## config.mk

```make
export PLATFORM = ihp-sg13g2
export DESIGN_NAME = prio_encoder_pipe
export DESIGN_NICKNAME = d
export VERILOG_FILES = /design/src/rtl/prio_encoder_pipe.sv
export SDC_FILE = /design/constraint.sdc
export NUM_CORES = 1
export LEC_CHECK = 0
export ABC_AREA = 1
export BUFFER_PORTS_ARGS = -buffer_cell sg13g2_buf_2
export CAP_MARGIN = 30
export CORE_AREA = 25 25 88 91
export DETAILED_ROUTE_END_ITERATION = 8
export DIE_AREA = 0 0 113 116
export GPL_TIMING_DRIVEN = 0
export SLEW_MARGIN = 10
export SYNTH_ARGS = -nofsm -noshare
export SYNTH_HDL_FRONTEND = slang
export SYNTH_SLANG_ARGS = --single-unit
export TNS_END_PERCENT = 20
```

## constraint.sdc

```tcl
create_clock -name clk -period 0.8 [get_ports clk]
set_input_delay 0.08 -clock clk [delete_from_list [all_inputs] [get_ports clk]]
set_output_delay 0.08 -clock clk [all_outputs]
set_load 0.02 [all_outputs]
```

## src/rtl/prio_encoder_pipe.sv

```systemverilog
// Registered N-input priority encoder with a one-deep valid/ready output stage.
// Optional round-robin arbitration is compiled in when PRIO_ENC_RR_EN is defined.
module prio_encoder_pipe #(
  parameter int N     = 8,
  parameter int IDX_W = $clog2(N)
) (
  input  logic             clk,
  input  logic             rst_n,
  input  logic [N-1:0]     req_i,
  input  logic             mode_i,
  output logic             enc_valid_o,
  input  logic             enc_ready_i,
  output logic [IDX_W-1:0] enc_idx_o,
  output logic [N-1:0]     enc_onehot_o
);

  function automatic logic [IDX_W-1:0] lowest_set(input logic [N-1:0] v);
    lowest_set = '0;
    for (int unsigned i = N; i > 0; i--) begin
      if (v[i-1]) lowest_set = IDX_W'(i - 1);
    end
  endfunction

  logic             cap;
  logic             any_req;
  logic [IDX_W-1:0] win;
  logic             valid_q, valid_d;
  logic [IDX_W-1:0] idx_q, idx_d;
  logic [N-1:0]     onehot_q, onehot_d;

  assign cap     = !valid_q || enc_ready_i;
  assign any_req = |req_i;

`ifdef PRIO_ENC_RR_EN
  logic [IDX_W-1:0] ptr_q, ptr_d;
  logic [N-1:0]     hi_req;

  // Requests at or above ptr; when none remain the search wraps to the whole vector.
  assign hi_req = req_i & ~((N'(1) << ptr_q) - N'(1));
  assign win    = (mode_i && (|hi_req)) ? lowest_set(hi_req) : lowest_set(req_i);

  always_comb begin
    ptr_d = ptr_q;
    if (cap && any_req && mode_i) begin
      ptr_d = (win == IDX_W'(N - 1)) ? '0 : win + IDX_W'(1);
    end
  end

  always_ff @(posedge clk or negedge rst_n) begin
    if (!rst_n) ptr_q <= '0;
    else        ptr_q <= ptr_d;
  end
`else
  logic unused_mode;

  assign unused_mode = mode_i;
  assign win         = lowest_set(req_i);
`endif

  always_comb begin
    valid_d  = valid_q;
    idx_d    = idx_q;
    onehot_d = onehot_q;
    if (cap) begin
      valid_d  = any_req;
      idx_d    = any_req ? win : '0;
      onehot_d = any_req ? (N'(1) << win) : '0;
    end
  end

  always_ff @(posedge clk or negedge rst_n) begin
    if (!rst_n) begin
      valid_q  <= 1'b0;
      idx_q    <= '0;
      onehot_q <= '0;
    end else begin
      valid_q  <= valid_d;
      idx_q    <= idx_d;
      onehot_q <= onehot_d;
    end
  end

  assign enc_valid_o  = valid_q;
  assign enc_idx_o    = idx_q;
  assign enc_onehot_o = onehot_q;

endmodule

```

## ihp-sg13g2_excerpts/config.mk

```make
# Some lines of ihp-sg13g2/config.mk
# The design's config.mk overrides what is set with ?=.
export DONT_USE_CELLS += \
sg13g2_lgcp_1 \
sg13g2_sighold \
sg13g2_slgcp_1 \
sg13g2_dfrbp_2
export IO_PLACER_V ?= Metal2
export IO_PLACER_H ?= Metal3
export MIN_ROUTING_LAYER    ?= Metal2
export MAX_ROUTING_LAYER    ?= Metal5
```

## ihp-sg13g2_excerpts/tech.lef

```lef
# Some lines of ihp-sg13g2/lef/sg13g2_tech.lef
LAYER Metal1
  TYPE ROUTING ;
  DIRECTION HORIZONTAL ;
  PITCH 0.42 ;
  WIDTH 0.16 ;
END Metal1
LAYER Metal2
  TYPE ROUTING ;
  DIRECTION VERTICAL ;
  PITCH 0.48 ;
  WIDTH 0.20 ;
END Metal2
LAYER Metal3
  TYPE ROUTING ;
  DIRECTION HORIZONTAL ;
  PITCH 0.42 ;
  WIDTH 0.20 ;
END Metal3
LAYER Metal4
  TYPE ROUTING ;
  DIRECTION VERTICAL ;
  PITCH 0.48 ;
  WIDTH 0.20 ;
END Metal4
LAYER Metal5
  TYPE ROUTING ;
  DIRECTION HORIZONTAL ;
  PITCH 0.42 ;
  WIDTH 0.20 ;
END Metal5
# Some lines of ihp-sg13g2/lef/sg13g2_stdcell.lef
SITE CoreSite
  CLASS CORE ;
  SIZE 0.48 BY 3.78 ;
END CoreSite
```

## ihp-sg13g2_excerpts/setRC.tcl

```tcl
# Some lines of ihp-sg13g2/setRC.tcl
# kohm/um and pF/um, for estimates until the routed wires are extracted.
set_layer_rc -layer Metal2 -resistance 2.53519E-03 -capacitance 1.69121E-04
set_layer_rc -layer Metal3 -resistance 1.54329E-03 -capacitance 1.82832E-04
set_layer_rc -layer Metal4 -resistance 6.31424E-04 -capacitance 1.66454E-04
set_layer_rc -layer Metal5 -resistance 6.84051E-04 -capacitance 8.57431E-05
set_wire_rc -signal -resistance 2.07259E-03 -capacitance 1.73072E-04
set_wire_rc -clock -resistance 2.48603E-03 -capacitance 1.44812E-04
```

## ihp-sg13g2_excerpts/cells.lib

```liberty
/* Excerpt of the cell library that the flow read, with its values unchanged. Cells: for some kinds
   of gate, the type with the most instances after synthesis (run 1). Some cells of the worst setup
   path after synthesis (run 1) are included. Some of that path's arcs have their delay table, in
   full. Where several tables fit an arc's edges, the slowest sets its delay; tables that set no
   delay on this path are left out. The other tables are samples, cut to their first index points.
   Other cells, attributes and tables are omitted. */
/* ihp-sg13g2/lib/sg13g2_stdcell_typ_1p20V_25C.lib */
library (sg13g2_stdcell_typ_1p20V_25C) {
  delay_model : table_lookup;
  capacitive_load_unit (1,pf);
  leakage_power_unit : "1pW";
  time_unit : "1ns";
  voltage_unit : "1V";
  nom_temperature : 25;
  nom_voltage : 1.2;
  operating_conditions (sg13g2_stdcell_typ_1p20V_25C) {
    process : 1;
    temperature : 25;
    voltage : 1.2;
  }
  lu_table_template (TIMING_DELAY_7x7ds1) {
    variable_1 : input_net_transition;
    variable_2 : total_output_net_capacitance;
  }
  power_lut_template (passive_POWER_7x1ds1) {
    variable_1 : input_transition_time;
  }
  cell (sg13g2_dfrbpq_1) {
    area : 48.9888;
    cell_leakage_power : 510.516;
    pin (Q) {
      direction : "output";
      function : "IQ";
    }
    pin (CLK) {
      direction : "input";
      capacitance : 0.00276968;
      rise_capacitance : 0.00296935;
      fall_capacitance : 0.00253673;
      internal_power () {
        rise_power (passive_POWER_7x1ds1) {
          index_1 ("0.0186, 0.0966, 0.174");
          values ( \
            "0.0110468, 0.0106605, 0.0106869" \
          );
        }
      }
    }
    pin (D) {
      direction : "input";
      capacitance : 0.00141962;
      rise_capacitance : 0.00140953;
      fall_capacitance : 0.00142972;
    }
    pin (RESET_B) {
      direction : "input";
      capacitance : 0.00508666;
      rise_capacitance : 0.00509659;
      fall_capacitance : 0.00507838;
    }
    ff (IQ,IQN) {
      clear : "RESET_B'";
      clocked_on : "CLK";
      next_state : "D";
    }
  }
  cell (sg13g2_inv_1) {
    area : 5.4432;
    cell_leakage_power : 63.0032;
    pin (Y) {
      direction : "output";
      function : "!(A)";
    }
    pin (A) {
      direction : "input";
      capacitance : 0.00286745;
      rise_capacitance : 0.0029192;
      fall_capacitance : 0.00281571;
    }
  }
  cell (sg13g2_nand2_1) {
    area : 7.2576;
    cell_leakage_power : 81.2456;
    pin (Y) {
      direction : "output";
      function : "!(A*B)";
    }
    pin (A) {
      direction : "input";
      capacitance : 0.00288593;
      rise_capacitance : 0.00292764;
      fall_capacitance : 0.00284422;
    }
    pin (B) {
      direction : "input";
      capacitance : 0.00297812;
      rise_capacitance : 0.00309603;
      fall_capacitance : 0.0028602;
    }
  }
  cell (sg13g2_nor2b_1) {
    area : 9.072;
    pin (Y) {
      direction : "output";
      function : "!(A+!B_N)";
      timing () {
        related_pin : "A";
        timing_sense : negative_unate;
        timing_type : combinational;
        cell_fall (TIMING_DELAY_7x7ds1) {
          index_1 ("0.0186, 0.0966, 0.174, 0.3294, 0.6408, 1.263, 2.5074");
          index_2 ("0.001, 0.0234, 0.039, 0.0648, 0.108, 0.18, 0.3");
          values ( \
            "0.0218649, 0.0737125, 0.108211, 0.165156, 0.260477, 0.419347, 0.684112", \
            "0.0430792, 0.119788, 0.157283, 0.215415, 0.310776, 0.469645, 0.734273", \
            "0.0544813, 0.15415, 0.198173, 0.261727, 0.359744, 0.518857, 0.783385", \
            "0.0687593, 0.205549, 0.262289, 0.339516, 0.449647, 0.615229, 0.880707", \
            "0.0872191, 0.280762, 0.358065, 0.460062, 0.597672, 0.79008, 1.07372", \
            "0.108967, 0.384378, 0.495463, 0.635317, 0.822715, 1.06855, 1.40809", \
            "0.130693, 0.515384, 0.677396, 0.882971, 1.1426, 1.48354, 1.92662" \
          );
        }
      }
    }
    pin (A) {
      direction : "input";
      capacitance : 0.00292348;
      rise_capacitance : 0.00299738;
      fall_capacitance : 0.00284958;
    }
    pin (B_N) {
      direction : "input";
      capacitance : 0.00226593;
      rise_capacitance : 0.00229613;
      fall_capacitance : 0.00223574;
    }
  }
  cell (sg13g2_o21ai_1) {
    area : 9.072;
    pin (Y) {
      direction : "output";
      function : "!((A1+A2)*B1)";
      timing () {
        related_pin : "B1";
        timing_sense : negative_unate;
        timing_type : combinational;
        when : "(!A1 * A2)";
        cell_rise (TIMING_DELAY_7x7ds1) {
          index_1 ("0.0186, 0.0966, 0.174, 0.3294, 0.6408, 1.263, 2.5074");
          index_2 ("0.001, 0.0234, 0.039, 0.0648, 0.108, 0.18, 0.3");
          values ( \
            "0.0262113, 0.103863, 0.156151, 0.242507, 0.386914, 0.627693, 1.0289", \
            "0.049992, 0.147256, 0.200681, 0.287231, 0.43188, 0.672791, 1.0747", \
            "0.0625123, 0.18345, 0.241251, 0.329751, 0.474512, 0.715363, 1.11694", \
            "0.0802571, 0.241576, 0.311932, 0.411152, 0.56194, 0.803997, 1.20556", \
            "0.103777, 0.328262, 0.421662, 0.547293, 0.722422, 0.979961, 1.38616", \
            "0.13537, 0.446501, 0.576663, 0.744918, 0.972709, 1.28196, 1.72688", \
            "0.176977, 0.604649, 0.788552, 1.02673, 1.33513, 1.7471, 2.29607" \
          );
        }
      }
    }
    pin (A1) {
      direction : "input";
      capacitance : 0.00337155;
      rise_capacitance : 0.00346418;
      fall_capacitance : 0.00327892;
    }
    pin (A2) {
      direction : "input";
      capacitance : 0.0033406;
      rise_capacitance : 0.00352754;
      fall_capacitance : 0.00315366;
    }
    pin (B1) {
      direction : "input";
      capacitance : 0.00320963;
      rise_capacitance : 0.00329962;
      fall_capacitance : 0.00311964;
    }
  }
}
```

[Word-level counts from Yosys, hierarchy flattened]
Index checks and enable logic that the tools add are counted.
Word-level totals
  flip-flop bits (word level): 12
  bits of input ports: 12
  output and inout port bits: 12
  logic and storage cells: 17
Operators by class
  shifts and indexed selects: 1
  muxes and demuxes: 10
  reductions and logical operators: 3
Operators with widths (count)
  $mux W3: 9
  $mux W8: 1
  $reduce_or A8 Y1: 1
  $shl A1 B3 Y8 const A: 1
  $logic_not A1 Y1: 1
  $logic_or A1 B1 Y1: 1

[Logic depth before layout (Yosys ltp)]
Gate-level depths: netlist (run 1).
  word-level depth: 10
  gate-level depth with buffers: 10
  gate-level depth less buffers: 10

[Least setup slack after synthesis (run 1)]
No wires, ideal clock.
  path type: flip-flop to flip-flop
  start point: register valid_q, in the netlist enc_valid_o
  end point: register onehot_q[4], in the netlist enc_onehot_o[4]
  arrival time: 0.639 ns
  setup slack: 0.042 ns
  cell stages (with the launch flop): 6
  path through: dfrbpq_1 > nor2b_1 > buf_4 > nand2b_1 > o21ai_1 > nor2b_1
On the way
  longest elaborated chain between the ends: 2
Ends and longest elaborated chain
  start, declared: line 27  | logic valid_q, valid_d;
  start signal, assigned: line 77  | valid_q <= valid_d;
  $logic_not A1 Y1: line 31  | assign cap = !valid_q || enc_ready_i;
  $logic_or A1 B1 Y1: line 31
  end signal, assigned: line 79  | onehot_q <= onehot_d;
  end, declared: line 29  | logic [N-1:0] onehot_q, onehot_d;
No other way between the ends.
A chain may end at the register's enable or synchronous reset.

[Worst setup path in the final report (run 1)]
  start point: register valid_q, in the netlist enc_valid_o
  end point: register onehot_q[1], in the netlist enc_onehot_o[1]
The elaborated chain is that of the path after synthesis.

[The excerpt's cells in the synthesized netlist (run 1)]
Instances and area
  nand2_1: count 14, area of all instances 101.6 um^2
  dfrbpq_1: count 12, area of all instances 587.9 um^2
  inv_1: count 10, area of all instances 54.4 um^2
  o21ai_1: count 8, area of all instances 72.6 um^2
  nor2b_1: count 2, area of all instances 18.1 um^2
  types not in the excerpt (12): count 28, area of all instances 283.0 um^2
  all cells: count 74, area of all instances 1117.7 um^2

[Worst setup path after synthesis (run 1), arc by arc]
No wires, ideal clock.
Start of the path
  path type: flip-flop to flip-flop
  launch clock arrival: 0.0000 ns
Arc by arc
  dfrbpq_1: arc CLK->Q, edges rise->rise, input slew 0.0000 ns, load 0.0223 pF, arc delay 0.2092 ns
  nor2b_1: arc B_N->Y, edges rise->rise, input slew 0.0989 ns, load 0.0096 pF, arc delay 0.1568 ns
  buf_4: arc A->X, edges rise->rise, input slew 0.0977 ns, load 0.0334 pF, arc delay 0.1398 ns
  nand2b_1: arc B->Y, edges rise->fall, input slew 0.0524 ns, load 0.0031 pF, arc delay 0.0574 ns
  o21ai_1: arc B1->Y, edges fall->rise, input slew 0.0366 ns, load 0.0030 pF, arc delay 0.0390 ns
  nor2b_1: arc A->Y, edges rise->fall, input slew 0.0689 ns, load 0.0014 pF, arc delay 0.0369 ns
At the end point
  arrival time: 0.6392 ns
  required time: 0.6814 ns
  setup slack: 0.0422 ns

==> results of run 1 <==
[final timing paths]
| path | startpoint | endpoint | slack (ns) | cells past startpoint |
|---|---|---|---|---|
| min in group asynchronous | rst_n | enc_onehot_o[3]$_DFFE_PN0P_ | 0.22 | 2 |
| max in group asynchronous | rst_n | enc_idx_o[1]$_DFFE_PN0P_ | 0.42 | 2 |
| worst min register to register | enc_onehot_o[0]$_DFFE_PN0P_ | enc_onehot_o[0]$_DFFE_PN0P_ | 0.30 | 2 |
| worst min-delay path | req_i[0] | enc_onehot_o[0]$_DFFE_PN0P_ | 0.10 | 3 |
| worst max register to register | enc_valid_o$_DFFE_PN0P_ | enc_onehot_o[1]$_DFFE_PN0P_ | 0.008 | 6 |
| worst max-delay path | enc_valid_o$_DFFE_PN0P_ | enc_onehot_o[1]$_DFFE_PN0P_ | 0.008 | 6 |
[metrics by stage]
step | cells | setup WS (ns)
CTS | 104 | 0.00701
floorplan | 74 | 0.0422
finish | 104 | 0.00806
detailed placement | 100 | -0.134
global route | 104 | -0.0791
global placement | 96 | 0.0225
[synth_stat cells (all sizes together)]
library cell and count:
nor2b 2, nand4 2, o21ai 8, nand3b 2, nand3 2, inv 16, dfrbpq 12, nand2b 1
a21oi 2, buf 1, nand2 18, a21o 1, nor2 7
[cell families (layout without fill, tap and decap cells)]
| group | Yosys count | in the layout | share of synthesized area, % |
|---|---|---|---|
| simple gates | 34 | 34 | 27.4 |
| flops | 12 | 12 | 52.6 |
| buf+inv | 17 | 47 | 10.7 |
| compound gates | 11 | 11 | 9.25 |
[report_power, final]
| group | internal [W] | switching (W) |
|---|---|---|
| combinational | 0.0000655 | 0.0000866 |
| sequential | 0.000832 | 0.00000873 |
| clock | 0.0000751 | 0.000115 |
| total | 0.000972 | 0.000211 |
[flip-flops by register name, indices dropped and copies added (netlist names)]
name	flops
enc_valid_o	1
enc_idx_o	3
enc_onehot_o	8
[worst max-delay path, cell delays in order, from the launching register on]
cell and delay, ns:
dfrbpq_1 0.20, nor2b_2 0.09, buf_4 0.08, buf_8 0.08
nor2_2 0.07, nand4_1 0.10, nand2_1 0.05
[final cells by class]
cell class	count	area, um2
Fill cell	270	2590
Sequential cell	12	588
Multi-Input combinational cell	45	414
Timing Repair Buffer	27	269
Inverter	16	105
Clock buffer	3	27.2
Buffer	1	14.5
[per-layer routing]
layer / track usage (%) / vias up / part of all wire (%)
Metal1: - / 297 / -
Metal2: 7.14 / 229 / 58
Metal3: 3.84 / 4 / 41
Metal4: 0 / 0 / 0.78
Metal5: 0 / - / 0
[repair_timing]
action                                  in CTS  in global routing
hold buffers                                 0                  0
gates resized for setup                      5                  2
setup buffers                                1                  0
pin swaps                                    2                  1
endpoints found under the setup margin      11                  7
==> impl_metrics.toml, run 1 <==
[status]
outcome = "finished clean"

[grt]
overflow = 0
grt_max_degree = 9
grtUsageTotal_pct = 2.66
grt_pass1_vias = 587
grt_pass1_wl_um = 3710
grt_antenna_before_repair = 0

[clock_tree]
tritoncts = "built"
numCtsBuffers = 3
cts.sinks = 12
clock_latency_ns = 0.17
cts.clk_slew.worst_paths_ns = 0.07
htreeDepth = 1
clk_path_buf_depth = 2
cts_root_buffer = "buf_2"

[routing]
wl_metal3_um = 953
wl_metal2_um = 1340
drt_iter0_markers = 48
drcViolationCount = 0
metal4_length_um = 18
vias = 530
wl_per_cell_um = 22.2
via_per_inst = 5.10
ant_nets = 0
first_pass_iters = 4
finalWirelength_um = 2310

[pwr]
p_leak_nw = 168
ir_drop_mv = 2.34
powerDensity_nw_per_um2 = 835
totalPowerFinal_w = 0.00118

[die]
initial_utilization_pct = 27.9
ioPinCount = 24
num_rows = 17
chipHeight_um = 116
n_tap_cell = 0
die_x_um = 113
die-area_um2 = 13100
coreArea_um2 = 4010

[finish]
diodes = 0
drive_gt1_share_pct = 42.3
fin_area_um2 = 1420
num-nets-final = 118
layout_commonest_cell = "buf_2"
mostFrequentLayoutCells = "25 x buf_2, 14 x nand2_1, 12 x dfrbpq_1"
area_growth_pct = 26.8
final_core_util_pct = 35.3

[setup_path]
critPathLaunchType = "flip-flop"
required_ns = 0.85
path_class = "reg -> reg"
cp.arrival_ns = 0.84
critPathCaptureType = "flip-flop"
crit_fanout = 8

[timing]
finalHoldViolCount = 0
slew_violations = 0
maxSlewHeadroom_pct = 90.7
worst_pin_slew_ns = 0.234
post-route-period-util_pct = 99.0
drv_fanout = 0
setup_viol = 0
hold_slack_ns = 0.105
skew_ns = 0.00954
setup-tns-final_ns = 0
fmax_mhz = 1260
period_needed_ns = 0.792
rsz0062_at_grt = "true"

[synthesis]
syn_nets = 86
synth_seq_cells = 12
ys_warn_count = 1
yosysTopAreaCell = "dfrbpq_1"
avgSynthCellArea_um2 = 15.1
synth_top_area_share_pct = 52.6
netlist_instances = 74
ys_seq_area_share_pct = 52.6
synth_cell_types = 17
synthTopCellsByArea = "dfrbpq_1 53%, nand2_1 9.1%, o21ai_1 6.5%"
syn-cell-area_um2 = 1120

[run]
drv_cap = 0

[placed_design]
place.gp.congestion = 0.481
numPortBuffers = 22
place_area_um2 = 1350
dp_hpwl_um = 1940

[hold_path]
hold_class = "in -> reg"
Power figures use the tool's default switching activity.
==> run 2: changes to the inputs <==
SETUP_SLACK_MARGIN = 0.15   (was not set)
SKIP_CTS_REPAIR_TIMING = 1   (was not set)
==> run 2 against run 1 <==
Register-to-register slack better by 0.05 ns. Utilization is 1.4 points higher. Clock skew is 0.0094 ns lower.
==> impl_metrics.toml, run 2 (synthesized netlist as in run 1, its figures left out) <==
[grt]
grt_pass1_vias = 600
overflow = 0
grt_pass1_wl_um = 3840
grtUsageTotal_pct = 2.72
grt_antenna_before_repair = 0
grt_max_degree = 9

[finish]
instances_no_fill = 107
n_fill_cell = 282
num-nets-final = 120
layout_commonest_cell = "buf_2"
drive_gt1_share_pct = 42.1
diodes = 0
largest_reg_flops = 8
fin_area_um2 = 1470
mostFrequentLayoutCells = "25 x buf_2, 14 x nand2_1, 11 x dfrbpq_1"
area_growth_pct = 31.7

[timing]
rsz0062_at_grt = "true"
post-route-period-util_pct = 92.8
maxSlewHeadroom_pct = 90.4
drv_fanout = 0
slew_violations = 0
worst_pin_slew_ns = 0.242
fmax_mhz = 1350
setup_viol = 0
finalHoldViolCount = 0
period_needed_ns = 0.743
skew_ns = 0.000129

[routing]
drcViolationCount = 0
wl_per_cell_um = 22.1
ant_nets = 0
via_per_inst = 4.94
finalWirelength_um = 2360
first_pass_iters = 3
drt_iter0_markers = 50
vias = 529

[setup_path]
worstSetupStartpoint = "enc_valid_o$_DFFE_PN0P_"
cp.arrival_ns = 0.80
r2r_end = "enc_idx_o[2]$_DFFE_PN0P_"
r2r_slack_ns = 0.06
critPathCaptureType = "flip-flop"
path_class = "reg -> reg"
required_ns = 0.86
timing.rr.start = "enc_valid_o$_DFFE_PN0P_"
critPathLaunchType = "flip-flop"
rr_worst_depth = 6
crit_fanout = 8
endpoint = "enc_idx_o[2]$_DFFE_PN0P_"

[die]
initial_utilization_pct = 27.9
n_tap_cell = 0
coreArea_um2 = 4010
ioPinCount = 24
num_rows = 17
die_x_um = 113
die-area_um2 = 13100
chipHeight_um = 116

[placed_design]
dp_cells = 100
dp_hpwl_um = 2030
place.gp.congestion = 0.497
place_area_um2 = 1350
numPortBuffers = 22

[clock_tree]
cts_root_buffer = "buf_2"
htreeDepth = 1
tritoncts = "built"
cts.clk_slew.worst_paths_ns = 0.07
clock_latency_ns = 0.16
clk_path_buf_depth = 2
numCtsBuffers = 3
cts.sinks = 12

[pwr]
powerDensity_nw_per_um2 = 823
p_leak_nw = 163
power_switching_w = 0.000216
totalPowerFinal_w = 0.00121
combPwrFrac_pct = 13.6
p_seq_share_pct = 69.5
ir_drop_mv = 2.97
switching_share_pct = 17.8
clkPwrFrac_pct = 17.0
p_int_w = 0.000995

[status]
outcome = "finished clean"

[run]
drv_cap = 0

[hold_path]
hold_class = "in -> reg"
run 2: area by class of cell:
class / instances / area [um2] / area share, %
plain buffers: 1 / 23.6 / 1.60
flip-flops and latches: 12 / 590 / 40.1
repair buffers: 29 / 305 / 20.7
multi-input cells: 45 / 414 / 28.1
clock buffers: 4 / 34.5 / 2.34
inverters: 16 / 105 / 7.15
run 2: metrics by stage:
stage	utilization (%)	hold WS, ns	worst slack (ns)	setup TNS (ns)
floorplan	-	0.177	0.113	0
global placement	33.0	0.280	0.0193	0
detailed placement	33.7	0.285	-0.0392	-0.0491
CTS	34.6	0.110	-0.0578	-0.208
global route	36.7	0.107	0.00290	0
finish	36.7	0.111	0.0575	0
run 2: power groups by stage:
| stage | Sequential, W | Clock [W] | Combinational (W) |
|---|---|---|---|
| finish | 0.000842 | 0.000205 | 0.000164 |
| global route | 0.000841 | 0.000242 | 0.000182 |
| CTS | 0.000842 | 0.000213 | 0.000148 |
| detailed placement | 0.000857 | 0 | 0.000148 |
| global placement | 0.000856 | 0 | 0.000140 |
| floorplan | 0.000873 | 0 | 0.0000576 |
run 2: how the worst min path moves through the flow:
| stage | from | endpoint | slack (ns) | cells after the start |
|---|---|---|---|---|
| 2_1_floorplan | rst_n | enc_idx_o[0]$_DFFE_PN0P_ | 0.18 | 0 |
| 3_3_place_gp | enc_onehot_o[0]$_DFFE_PN0P_ | enc_onehot_o[0]$_DFFE_PN0P_ | 0.28 | 2 |
| 3_5_place_dp | enc_onehot_o[3]$_DFFE_PN0P_ | enc_onehot_o[3]$_DFFE_PN0P_ | 0.28 | 2 |
| 4_1_cts | req_i[0] | enc_onehot_o[0]$_DFFE_PN0P_ | 0.11 | 3 |
| 5_1_grt | req_i[0] | enc_onehot_o[0]$_DFFE_PN0P_ | 0.11 | 3 |
| 6_report | req_i[0] | enc_onehot_o[0]$_DFFE_PN0P_ | 0.11 | 3 |
run 2: worst max-delay path: stages, from the launching register on:
cell	delay, ns
dfrbpq_2	0.20
nor2b_2	0.13
inv_2	0.06
buf_8	0.08
nand2_2	0.04
inv_2	0.03
a21o_1	0.10
run 2: routing by layer:
layer   wire [um]  vias to the layer above  global-route usage [%]
Metal3       1010                        2                    3.89
Metal1          -                      304                       -
Metal4         13                        0                       0
Metal2       1330                      223                    7.35
Metal5          0                        -                       0
==> run 3: changes to the inputs <==
ABC_AREA = not set   (was 1)
==> run 3 against run 2 <==
Global-route usage shrank 0.34 points. Cell area is 2.1% lower. Critical path depth fell by 2. Largest power group unchanged.
==> impl_metrics.toml, run 3 <==
[status]
outcome = "finished clean"

[clock_tree]
htreeDepth = 1
tritoncts = "built"
cts.clk_slew.worst_paths_ns = 0.07
clock_latency_ns = 0.17
numCtsBuffers = 3
clk_path_buf_depth = 2
cts.sinks = 12
cts_root_buffer = "buf_2"

[pwr]
clkPwrFrac_pct = 17.9
combPwrFrac_pct = 13.1
powerDensity_nw_per_um2 = 844
power_switching_w = 0.000220
p_int_w = 0.000995
ir_drop_mv = 3.62
p_seq_share_pct = 69.1
switching_share_pct = 18.1
p_leak_nw = 168

[finish]
area_growth_pct = 40.0
layout.area.seq_um2 = 590
n_fill_cell = 271
drive_gt1_share_pct = 43.6
multi_input_area_um2 = 428
largest_reg_flops = 8
instances_no_fill = 94
num-nets-final = 107
layout_commonest_cell = "buf_2"
mostFrequentLayoutCells = "26 x buf_2, 11 x o21ai_1, 11 x dfrbpq_1"
diodes = 0
fin_area_um2 = 1440

[timing]
slew_violations = 0
post-route-period-util_pct = 99.3
fmax_mhz = 1260
worst_pin_slew_ns = 0.223
maxSlewHeadroom_pct = 91.1
setup_viol = 0
drv_fanout = 0
rsz0062_at_grt = "true"
skew_ns = 0.00294
period_needed_ns = 0.794
finalHoldViolCount = 0

[setup_path]
worstSetupStartpoint = "enc_valid_o$_DFFE_PN0P_"
path_buf_inv = 1
critPathTopFamily = "simple AND/OR/NAND/NOR gates"
cp_slowest_stage_delay_ns = 0.20
slowest_stage = "dfrbpq_2"
timing.rr.start = "enc_valid_o$_DFFE_PN0P_"
path_class = "reg -> reg"
cp_cell_sequence = "nor2b_2 > buf_8 > or4_1 > o21ai_1"
crit_fanout = 4
required_ns = 0.85
critPathCaptureType = "flip-flop"
critPathLaunchType = "flip-flop"
cp.arrival_ns = 0.85

[grt]
gr-usage-metal4_pct = 0
grt_max_degree = 9
overflow = 0
grtUsagemetal3_pct = 3.78
grt-busiest-layer = "Metal2"
metal2_usage_pct = 5.98
grt_antenna_before_repair = 0
grt_pass1_wl_um = 3370
grt_pass1_vias = 552
grtUsageTotal_pct = 2.39

[die]
die-area_um2 = 13100
num_rows = 17
coreArea_um2 = 4010
n_tap_cell = 0
die_x_um = 113
initial_utilization_pct = 25.7
ioPinCount = 24
chipHeight_um = 116

[routing]
first_pass_iters = 4
wl_per_cell_um = 24.7
finalWirelength_um = 2330
drcViolationCount = 0
ant_nets = 0
drt_iter0_markers = 40
via_per_inst = 5.45
vias = 512

[synthesis]
yosys-top-cells-count = "12 x dfrbpq_1, 11 x o21ai_1, 9 x nand2_1"
syn_nets = 71
synthTopCellsByArea = "dfrbpq_1 57%, o21ai_1 9.7%, nand2_1 6.3%"
netlist_instances = 59
synth_cell_types = 21
avgSynthCellArea_um2 = 17.4
ys_seq_area_share_pct = 57.1
yosysMostFrequentCell = "dfrbpq_1"
syn-cell-area_um2 = 1030
synth_top_area_share_pct = 57.1
ys.flop_type = "dfrbpq_1"
synth_seq_cells = 12
ys_warn_count = 1
yosysTopAreaCell = "dfrbpq_1"

[placed_design]
dp_cells = 84
numPortBuffers = 22
dp_hpwl_um = 1890
place.gp.congestion = 0.553
place_area_um2 = 1280

[hold_path]
hold_class = "in -> reg"
min_from = "req_i[0]"

[run]
drv_cap = 0
[run 3: power groups by stage]
stage / sequential, W / clock (W) / combinational, W
2_1_floorplan: 0.000872 / 0 / 0.0000475
3_3_place_gp: 0.000855 / 0 / 0.000129
3_5_place_dp: 0.000856 / 0 / 0.000134
4_1_cts: 0.000840 / 0.000215 / 0.000135
5_1_grt: 0.000841 / 0.000233 / 0.000174
6_report: 0.000840 / 0.000217 / 0.000159
[run 3: layout make-up]
cell class / count / area share, %
Timing Repair Buffer: 31 / 23.4
Inverter: 4 / 1.89
Buffer: 1 / 1.64
Clock buffer: 4 / 2.39
Multi-Input combinational cell: 42 / 29.7
Sequential cell: 12 / 40.9
[run 3: through the flow]
| stage | setup TNS [ns] | setup WS (ns) | total power, W | hold WS (ns) | util, % |
|---|---|---|---|---|---|
| finish | 0 | 0.00553 | 0.00122 | 0.119 | 35.9 |
| floorplan | 0 | 0.0482 | 0.000919 | 0.177 | - |
| CTS | -0.961 | -0.162 | 0.00119 | 0.120 | 32.7 |
| detailed placement | -1.09 | -0.155 | 0.000990 | 0.276 | 31.8 |
| global route | -0.0632 | -0.0312 | 0.00125 | 0.126 | 35.9 |
| global placement | -0.734 | -0.162 | 0.000984 | 0.275 | 31.3 |
[run 3: cell families after synthesis]
| family | after synthesis | share of synthesized area (%) |
|---|---|---|
| AO/OA/AOI/OAI | 16 | 15.0 |
| buffers and inverters | 5 | 3.35 |
| flip-flops | 12 | 57.1 |
| AND/OR/NAND/NOR | 26 | 24.5 |
[run 3: path summary, 6_finish.rpt]
check,end,cells after the start,slack (ns)
worst max-delay path,enc_onehot_o[5]$_DFFE_PN0P_,4,0.006
worst min-delay path,enc_onehot_o[0]$_DFFE_PN0P_,3,0.12
worst max register to register,enc_onehot_o[5]$_DFFE_PN0P_,4,0.006
worst min register to register,enc_onehot_o[7]$_DFFE_PN0P_,2,0.29
max in group asynchronous,enc_onehot_o[0]$_DFFE_PN0P_,2,0.46
min in group asynchronous,enc_valid_o$_DFFE_PN0P_,2,0.21
[run 3: metal layers]
layer | part of all wire, % | routed length, um | vias to the layer above
Metal3 | 45 | 1040 | 4
Metal5 | 0 | 0 | -
Metal4 | 0.77 | 18 | 0
Metal2 | 54 | 1260 | 223
Metal1 | - | - | 285
[run 3: worst reg2reg max path, stage delays in order (launching register included)]
cell      delay, ns
dfrbpq_2       0.20
nor2b_2        0.10
buf_8          0.08
or4_1          0.20
o21ai_1        0.09
